File: config.mk
export PLATFORM = ihp-sg13g2
export DESIGN_NAME = reg_bus_arbiter
export DESIGN_NICKNAME = d
export VERILOG_FILES = /design/src/rtl/reg_bus_arbiter.sv
export SDC_FILE = /design/constraint.sdc
export NUM_CORES = 1
export LEC_CHECK = 0
export BUFFER_PORTS_ARGS = -buffer_cell sg13g2_buf_2
export CAP_MARGIN = 20
export CORE_MARGIN = 18
export CORE_UTILIZATION = 44
export CTS_BUF_LIST = sg13g2_buf_4 sg13g2_buf_8
export DETAILED_ROUTE_END_ITERATION = 6
export PLACE_DENSITY = 0.79
export REMOVE_ABC_BUFFERS = 1
export SKIP_CTS_REPAIR_TIMING = 1
export SLEW_MARGIN = 5
export SYNTH_ARGS = -nofsm -noshare
export SYNTH_HDL_FRONTEND = slang
export SYNTH_SLANG_ARGS = --single-unit
File: constraint.sdc
create_clock -name clk -period 1 [get_ports clk]
set_clock_uncertainty 0.05 [all_clocks]
set_input_delay 0 -clock clk [delete_from_list [all_inputs] [get_ports clk]]
set_output_delay 0 -clock clk [all_outputs]
set_load 0.02 [all_outputs]
File: src/rtl/reg_bus_arbiter.sv
// rtl/reg_bus_arbiter.sv - round-robin arbiter sharing the 16-bit peripheral register bus
// Optional grant locking with idle watchdog is enabled by defining ARB_LOCK_EN.
module reg_bus_arbiter #(
  parameter int          NREQ      = 2,
  parameter int          RD_LAT    = 2,
  parameter logic [15:0] IDLE_ADDR = 16'hFFFF,
  parameter int          LOCK_MAX  = 64
) (
  input  logic                 clk,
  input  logic                 sclr,
  input  logic [NREQ-1:0]      req,
  input  logic [NREQ-1:0]      req_we,
  input  logic [NREQ*16-1:0]   req_addr,
  input  logic [NREQ*2-1:0]    req_be,
  input  logic [NREQ*16-1:0]   req_wdata,
  input  logic [NREQ-1:0]      req_lock,
  output logic [NREQ-1:0]      gnt,
  output logic [NREQ-1:0]      rvalid,
  output logic [15:0]          rdata,
  output logic [15:0]          rdaddr,
  output logic [15:0]          wraddr,
  output logic [1:0]           be,
  output logic                 write,
  output logic [15:0]          wrdata,
  input  logic [15:0]          rddata,
  output logic                 busy
);

  localparam int IW = (NREQ > 1) ? $clog2(NREQ) : 1;
  localparam logic [NREQ-1:0] ONE = {{(NREQ-1){1'b0}}, 1'b1};

  logic [IW-1:0]   last_gnt;
  logic [IW-1:0]   sel;
  logic            found;
  logic [NREQ-1:0] elig;
  logic            lock_held;

  logic [RD_LAT:0] tag_vld;
  logic [IW-1:0]   tag_own [RD_LAT:0];

  // Search starts one past the last winner so every requester gets a turn.
  always_comb begin
    found = 1'b0;
    sel   = '0;
    for (int k = 1; k <= NREQ; k++) begin
      if (!found && elig[(int'(last_gnt) + k) % NREQ]) begin
        found = 1'b1;
        sel   = IW'((int'(last_gnt) + k) % NREQ);
      end
    end
  end

  assign gnt = (found && !sclr) ? (ONE << sel) : '0;

  logic        g_we;
  logic [15:0] g_addr;
  logic [1:0]  g_be;
  logic [15:0] g_wdata;
  logic        g_rd;

  assign g_we    = req_we[sel];
  assign g_addr  = req_addr[16*sel +: 16];
  assign g_be    = req_be[2*sel +: 2];
  assign g_wdata = req_wdata[16*sel +: 16];
  assign g_rd    = (|gnt) && !g_we;

  always_ff @(posedge clk) begin
    if (sclr) begin
      last_gnt <= IW'(NREQ - 1);
      rdaddr   <= IDLE_ADDR;
      wraddr   <= IDLE_ADDR;
      be       <= '0;
      write    <= 1'b0;
      wrdata   <= '0;
      rvalid   <= '0;
      rdata    <= '0;
      tag_vld  <= '0;
      for (int s = 0; s <= RD_LAT; s++) tag_own[s] <= '0;
    end else begin
      rdaddr <= IDLE_ADDR;
      wraddr <= IDLE_ADDR;
      be     <= '0;
      write  <= 1'b0;
      if (|gnt) begin
        last_gnt <= sel;
        if (g_we) begin
          write  <= 1'b1;
          wraddr <= g_addr;
          be     <= g_be;
          wrdata <= g_wdata;
        end else begin
          rdaddr <= g_addr;
        end
      end
      // Stage 0 is the bus address cycle; data is captured after the last stage.
      tag_vld <= {tag_vld[RD_LAT-1:0], g_rd};
      for (int s = RD_LAT; s > 0; s--) tag_own[s] <= tag_own[s-1];
      tag_own[0] <= sel;
      if (tag_vld[RD_LAT]) begin
        rvalid <= ONE << tag_own[RD_LAT];
        rdata  <= rddata;
      end else begin
        rvalid <= '0;
      end
    end
  end

`ifdef ARB_LOCK_EN
  localparam int CW = $clog2(LOCK_MAX + 1);
  logic [IW-1:0] lock_owner;
  logic [CW-1:0] wd_cnt;

  assign elig = lock_held ? (req & (ONE << lock_owner)) : req;

  // Watchdog frees a lock whose owner walked away without a closing access.
  always_ff @(posedge clk) begin
    if (sclr) begin
      lock_held  <= 1'b0;
      lock_owner <= '0;
      wd_cnt     <= '0;
    end else if (|gnt) begin
      lock_held  <= req_lock[sel];
      lock_owner <= sel;
      wd_cnt     <= '0;
    end else if (lock_held && !req[lock_owner]) begin
      if (wd_cnt == CW'(LOCK_MAX - 1)) begin
        lock_held <= 1'b0;
        wd_cnt    <= '0;
      end else begin
        wd_cnt <= wd_cnt + CW'(1);
      end
    end
  end
`else
  localparam int unused_lock_max = LOCK_MAX;
  logic unused_lock;
  assign unused_lock = ^req_lock;
  assign lock_held   = 1'b0;
  assign elig        = req;
`endif

  assign busy = (|tag_vld) | lock_held;

endmodule

==> summary.txt, run 1 <==
Status
  – Outcome: finished with violations
  – Failing checks: hold timing, fanout limit, setup timing

Worst hold path
  – Hold Path Class: in -> reg

Critical path
  – CP cell instances: nand2b_2 > a22oi_1 > buf_8 > buf_8 > buf_8 > a21oi_2 > a221oi_1
  – Worst Path Buf+Inv: 3
  – CP Launch Type: flop
  – CP top delay family: compound AO/OA/AOI/OAI gates
  – CP most frequent cell: buf_8
  – CP Class: reg -> reg
  – Max FO, Critical Path: 7
  – Slowest CP cell: dfrbpq_2
  – Req. time, crit path: 1130 ps
  – Crit path largest cell delay: about 190 ps
  – Worst Path Arrival: roughly 1200 ps
  – CP endpoint kind: flop

Clock tree
  – H-tree depth: 4
  – Later-pin clock latency in the skew report: about 330 ps
  – Cts bufs inserted: 17
  – CTS tree: done
  – CTS max path bufs: 2
  – Clk root buf: buf_4
  – CTS clock-pin slew for the worst setup and hold paths: 30 ps
  – Clk sinks: 76

Place
  – Post-DP HPWL: ~11000 um
  – Gpl congestion: between 0.5 and 0.6
  – Placed Area: 8101 um2
  – IO buf count: 161

Drt
  – Drt via density: a little under 5
  – Routed length per instance: 25.81 um
  – Post-Route WL: 17270 um
  – DRT iter0 DRCs: between 200 and 250
  – First-pass iteration count of the detailed router: 4
  – Post-route ant nets: 0
  – DR vias: 3298
  – # DRC: 0

STA
  – Fmax: approximately 930 MHz
  – Hold WS: -43.66 ps
  – Setup ws final: -76.10 ps
  – Fin crit share: 107.6%
  – Unrepaired setup endpoints after global routing: true
  – Pins over their fanout limit: 1
  – Hold Vio Cnt, Final: 1
  – Clock period minus worst slack: ~1100 ps
  – Worst slew pin tran: between 150 and 200 ps
  – Max-slew violation count: 0
  – Max transition margin: 92.58%
  – Setup violations, final: 19

Job
  – Maxcap violations: 0

Floorplan
  – Total Die Area: 23210 um2
  – Core ar.: around 13000 um2
  – Die X: 152.4 um
  – I/O pin count: between 150 and 200
  – Die Ht: 152.4 um
  – Tap Cells: 0
  – FP Rows: 30
  – Initial Util: 45.41%

GRT
  – First-pass GRT wire length: approximately 20000 um
  – Largest net degree at the start of global routing: 17
  – Initial antenna violation count: 0
  – Global Route Usage Sum: under 10%
  – Grt total ovfl: 0
  – Vias in the first global route: 2868

Power and ir drop
  – Pwr Total: around 7.2 mW
  – Pwr dens: between 600 and 700 nW/um2
  – Peak VDD IR: about 18 mV
  – Static leakage: 277.8 nW

Synth
  – YS warnings: 2
  – Synth unique cells: 27
  – Sequential share of the synthesized area: around 63%
  – Seq cells post-synth: 76
  – Syn Area/Cell: about 20 um2
  – Synthesized area: a little under 6000 um2
  – Synth Instances: between 200 and 300

Layout
  – NumNets Final: roughly 760
  – Final instance area: between 10000 and 15000 um2
  – Commonest cells after routing, fill and taps aside: buf_2, dlygate4sd3_1, tiehi
  – Antenna cells: 0
  – Synth-to-Final Area Change: 73.74%
  – Commonest non-fill, non-tap cell in the layout: buf_2
  – Fraction of final layout cells sized beyond drive strength 1: between 30% and 40%
cells by family after synthesis:
logic type,after synthesis,synth area share [%]
and+or+nand+nor,106,15.63
DFF,76,62.50
AOI/OAI and AO/OA,52,9.564
buffers and inverters,41,7.310
muxes,16,4.874
other,1,0.1218
synthesized netlist by cell type:
library cell  count  area share, %
or2_1            17            2.6
nand2b_2         10            2.4
a221oi_1         16            3.9
buf_1             6           0.73
nand2b_1          7            1.1
nor2_1            3           0.37
a22oi_1           1           0.18
nand3b_1          3           0.64
buf_4             2           0.49
nor3_1            2           0.30
buf_8             4            1.6
tiehi             1           0.12
and2_1            3           0.46
nand2_1          54            6.6
buf_2             7            1.1
inv_4             1           0.18
or2_2             1           0.18
a21o_1            1           0.21
buf_16            2            1.5
or3_1             1           0.21
a21oi_1          33            5.0
a21oi_2           1           0.24
mux2_1           16            4.9
nor2b_1           4           0.61
dfrbpq_1         76             63
nand2_2           1           0.18
inv_1            19            1.7
power by group:
group          switching [mW]  total [mW]  internal (mW)
sequential             0.0378        4.17           4.14
combinational           0.436        1.06          0.626
clock                   0.787        2.00           1.22
worst reg2reg max path: cells and delay by family (launching register included):
| kind | cells | stage delay [ps] |
|---|---|---|
| and+or+nand+nor | 1 | 120 |
| buffers and inverters | 3 | 280 |
| DFF | 1 | 190 |
| AOI/OAI and AO/OA | 3 | 290 |
registers in the layout, summed over array words and instances, names as in the netlist:
| register | flops |
|---|---|
| rdaddr | 16 |
| be | 2 |
| last_gnt | 1 |
| rvalid | 2 |
| write | 1 |
| tag_vld | 3 |
| tag_own | 3 |
| wraddr | 16 |
| rdata | 16 |
| wrdata | 16 |
metal layers:
metal   GRT usage (%)  up-vias  wire [um]
Metal5              0        -          0
Metal4              0        0        604
Metal3          12.03       95       6051
Metal2          20.86     1497      10610
Metal1              -     1706          -
path summary, 6_finish.rpt:
check                            from                  endpoint  slack [ps]  cells past startpoint
max             last_gnt$_SDFFE_PP1P_    wrdata[5]$_SDFFE_PP0P_         -80                      7
min reg2reg  tag_own[0][0]$_SDFF_PP0_  tag_own[0][1]$_SDFF_PP0_         210                      1
min                            req[1]     last_gnt$_SDFFE_PP1P_         -40                      4
max reg2reg     last_gnt$_SDFFE_PP1P_    wrdata[5]$_SDFFE_PP0P_         -80                      7
stage by stage:
| step | utilization [%] | setup WS, ps | cells | TNS (ps) |
|---|---|---|---|---|
| 6_report | 78.89 | -76.10 | 669 | -659.4 |
| 4_1_cts | 64.91 | -116.1 | 568 | -935.9 |
| 3_5_place_dp | 61.76 | -103.5 | 547 | -664.1 |
| 5_1_grt | 78.89 | -159.6 | 669 | -2384 |
| 3_3_place_gp | 61.76 | -6.467 | 547 | -16.54 |
| 2_1_floorplan | - | -514.7 | 346 | -19240 |
area by class of cell:
type	instances	area [um2]
multi-input cells	174	1816
flip-flops and latches	76	3727
fillers	506	2769
clock buffers	17	391.9
inverters	20	121.6
repair buffers	302	3720
tie cells	76	551.6
clock inverters	4	21.77
No activity file was read; power rests on OpenSTA's default activity.
==> inputs of run 2 (changes only) <==
- CORE_UTILIZATION: 44 -> 50
- PLACE_DENSITY: 0.79 -> 0.85
- clock period: 1 -> 1.3 ns (I/O delays scaled with it)
==> run 2 against run 1 <==
  * The run ends with fanout limit unresolved
  * Worst hold slack better by 60 ps
  * Fmax is 11% lower
  * Clock-buffer cell count unchanged
  * Sequential cell count stayed put
  * Critical path type unchanged
==> summary.txt, run 2 (synthesized netlist as in run 1, its figures left out) <==
Clock tree
  – H-tree depth: 4 (unchanged)
  – Clk sinks: 76 (unchanged)
  – CTS max path bufs: 2 (unchanged)
  – Clk root buf: buf_4
  – Cts bufs inserted: 17 (unchanged)
  – Later-pin clock latency in the skew report: 330 ps (about the same)
  – CTS tree: done
  – CTS clock-pin slew for the worst setup and hold paths: 30 ps (about the same)

Drt
  – Post-Route WL: 17990 um (+4.1%)
  – First-pass iteration count of the detailed router: 4 (unchanged)
  – # DRC: 0 (unchanged)
  – DRT iter0 DRCs: 272 (+16%)
  – Routed length on Metal3: 6197 um (+2.4%)
  – Post-route ant nets: 0 (unchanged)
  – Metal4 WL: 1250 um (+110%)
  – DR vias: 3398 (+3.0%)
  – Drt via density: 5.252 (+6.5%)
  – Wl on Metal2: 10530 um (-0.77%)
  – Routed length per instance: 27.80 um (+7.7%)
  – DR top layer: Metal5

GRT
  – Grt total ovfl: 0 (unchanged)
  – Vias in the first global route: 2815 (-1.8%)
  – Global Route Usage Sum: 8.708% (+0.76 points)
  – Largest net degree at the start of global routing: 17 (unchanged)
  – First-pass GRT wire length: 20050 um (-2.0%)
  – Initial antenna violation count: 0 (unchanged)

Floorplan
  – Total Die Area: 21070 um2 (-9.2%)
  – Initial Util: 51.88% (+6.5 points)
  – I/O pin count: 164 (unchanged)
  – Die X: 145.2 um (-4.7%)
  – Core ar.: 11480 um2 (-12%)
  – FP Rows: 28 (-6.7%)
  – Die Ht: 145.2 um (-4.7%)
  – Tap Cells: 0 (unchanged)

Place
  – Gpl congestion: 0.5939 (+3.4%)
  – Placed Area: 7949 um2 (-1.9%)
  – IO buf count: 161 (unchanged)
  – Post-DP HPWL: 10990 um (-3.8%)

Layout
  – NumNets Final: 737 (-2.9%)
  – Synth-to-Final Area Change: 64.58%
  – Commonest cells after routing, fill and taps aside: buf_2, dlygate4sd3_1, dfrbpq_1, tiehi, nand2_1
  – Final core utilization: 85.38% (+6.5 points)
  – Fraction of final layout cells sized beyond drive strength 1: 31.38% (-3.5 points)
  – Commonest non-fill, non-tap cell in the layout: buf_2
  – Final instance area: 9803 um2 (-5.3%)
  – Register area: 3723 um2 (about the same)
  – Antenna cells: 0 (unchanged)
  – Fillers: 360 (-29%)
  – Area of the multi-input gates: 1794 um2 (-1.2%)

Critical path
  – Req. time, crit path: 1430 ps (+300 ps)
  – CP endpoint kind: flop
  – Max FO, Critical Path: 8 (+1)
  – R2r worst-path depth: 6 (-1)
  – CP Launch Type: flop
  – CP Class: reg -> reg
  – Worst Path Arrival: 1340 ps (+130 ps)

STA
  – Setup violations, final: 0 (-19)
  – Fmax: 826.3 MHz (-11%)
  – Max transition margin: 91.43% (-1.1 points)
  – Clock period minus worst slack: 1210 ps (+134.1 ps)
  – Max-slew violation count: 0 (unchanged)
  – Fin crit share: 93.09% (-15 points)
  – Hold Vio Cnt, Final: 0 (-1)
  – Pins over their fanout limit: 1 (unchanged)
  – Total negative slack: 0 ps (+659.4 ps)
  – Hold WS: 16.52 ps (+60.18 ps)
  – Worst slew pin tran: 215.0 ps (+28.82 ps)

Status
  – Outcome: finished with violations
  – Failing checks: fanout limit

Power and ir drop
  – Pwr dens: 559.4 nW/um2 (-20%)
  – Peak VDD IR: 7.683 mV (-58%)
  – Static leakage: 205.3 nW (-26%)
  – Pwr Total: 5.484 mW (-24%)

Job
  – Maxcap violations: 0 (unchanged)

Worst hold path
  – Hold Path Stages: 4 (unchanged)
  – Hold Path Class: in -> reg
==> run 2: changes by cell type in the layout (fill, tap and decap cells not counted), moves of 2 or more <==
cell      previous run  this run
buf_8               33        19
buf_2              170       164
a21oi_1             29        33
a21oi_2              5         1
buf_16               3         0
dfrbpq_1            74        76
dfrbpq_2             2         0
==> run 2: report_power, final <==
part | internal (mW) | total (mW) | switching (mW)
clock network | 0.935 | 1.55 | 0.612
logic | 0.398 | 0.726 | 0.328
registers | 3.18 | 3.21 | 0.0308
==> run 2: final cells by class <==
class / instances / area share [%]
Clock buffer: 17 / 3.998
Clock inverter: 4 / 0.2221
Inverter: 20 / 1.166
Multi-Input combinational cell: 174 / 18.30
Sequential cell: 76 / 37.98
Tie cell: 76 / 5.627
Timing Repair Buffer: 280 / 32.70
==> run 2: metal layers <==
layer | track usage [%] | vias to the layer above
Metal1 | - | 1657
Metal2 | 23.94 | 1582
Metal3 | 12.37 | 155
Metal4 | 0 | 4
Metal5 | 0 | -
==> run 2: path summary, 6_finish.rpt <==
path	startpoint	slack [ps]	to
worst max-delay path	last_gnt$_SDFFE_PP1P_	90	wrdata[4]$_SDFFE_PP0P_
worst min-delay path	req[0]	20	tag_own[0][0]$_SDFF_PP0_
worst max register to register	last_gnt$_SDFFE_PP1P_	90	wrdata[4]$_SDFFE_PP0P_
worst min register to register	tag_own[0][2]$_SDFF_PP0_	200	rvalid[0]$_SDFF_PP0_
==> run 2: through the flow <==
step | cells | setup slack, ps
final | 647 | 89.84
after global routing | 647 | -2.399
after CTS | 559 | 56.78
after global placement | 538 | 200.6
after floorplan | 346 | -214.7
after detailed placement | 538 | 144.3
==> run 2: critical path, stage by stage (launching register included) <==
cell and delay (ps):
dfrbpq_1 200, nand2b_2 140, a22oi_1 190, buf_8 140, buf_4 110, a21oi_1 60
a221oi_1 170
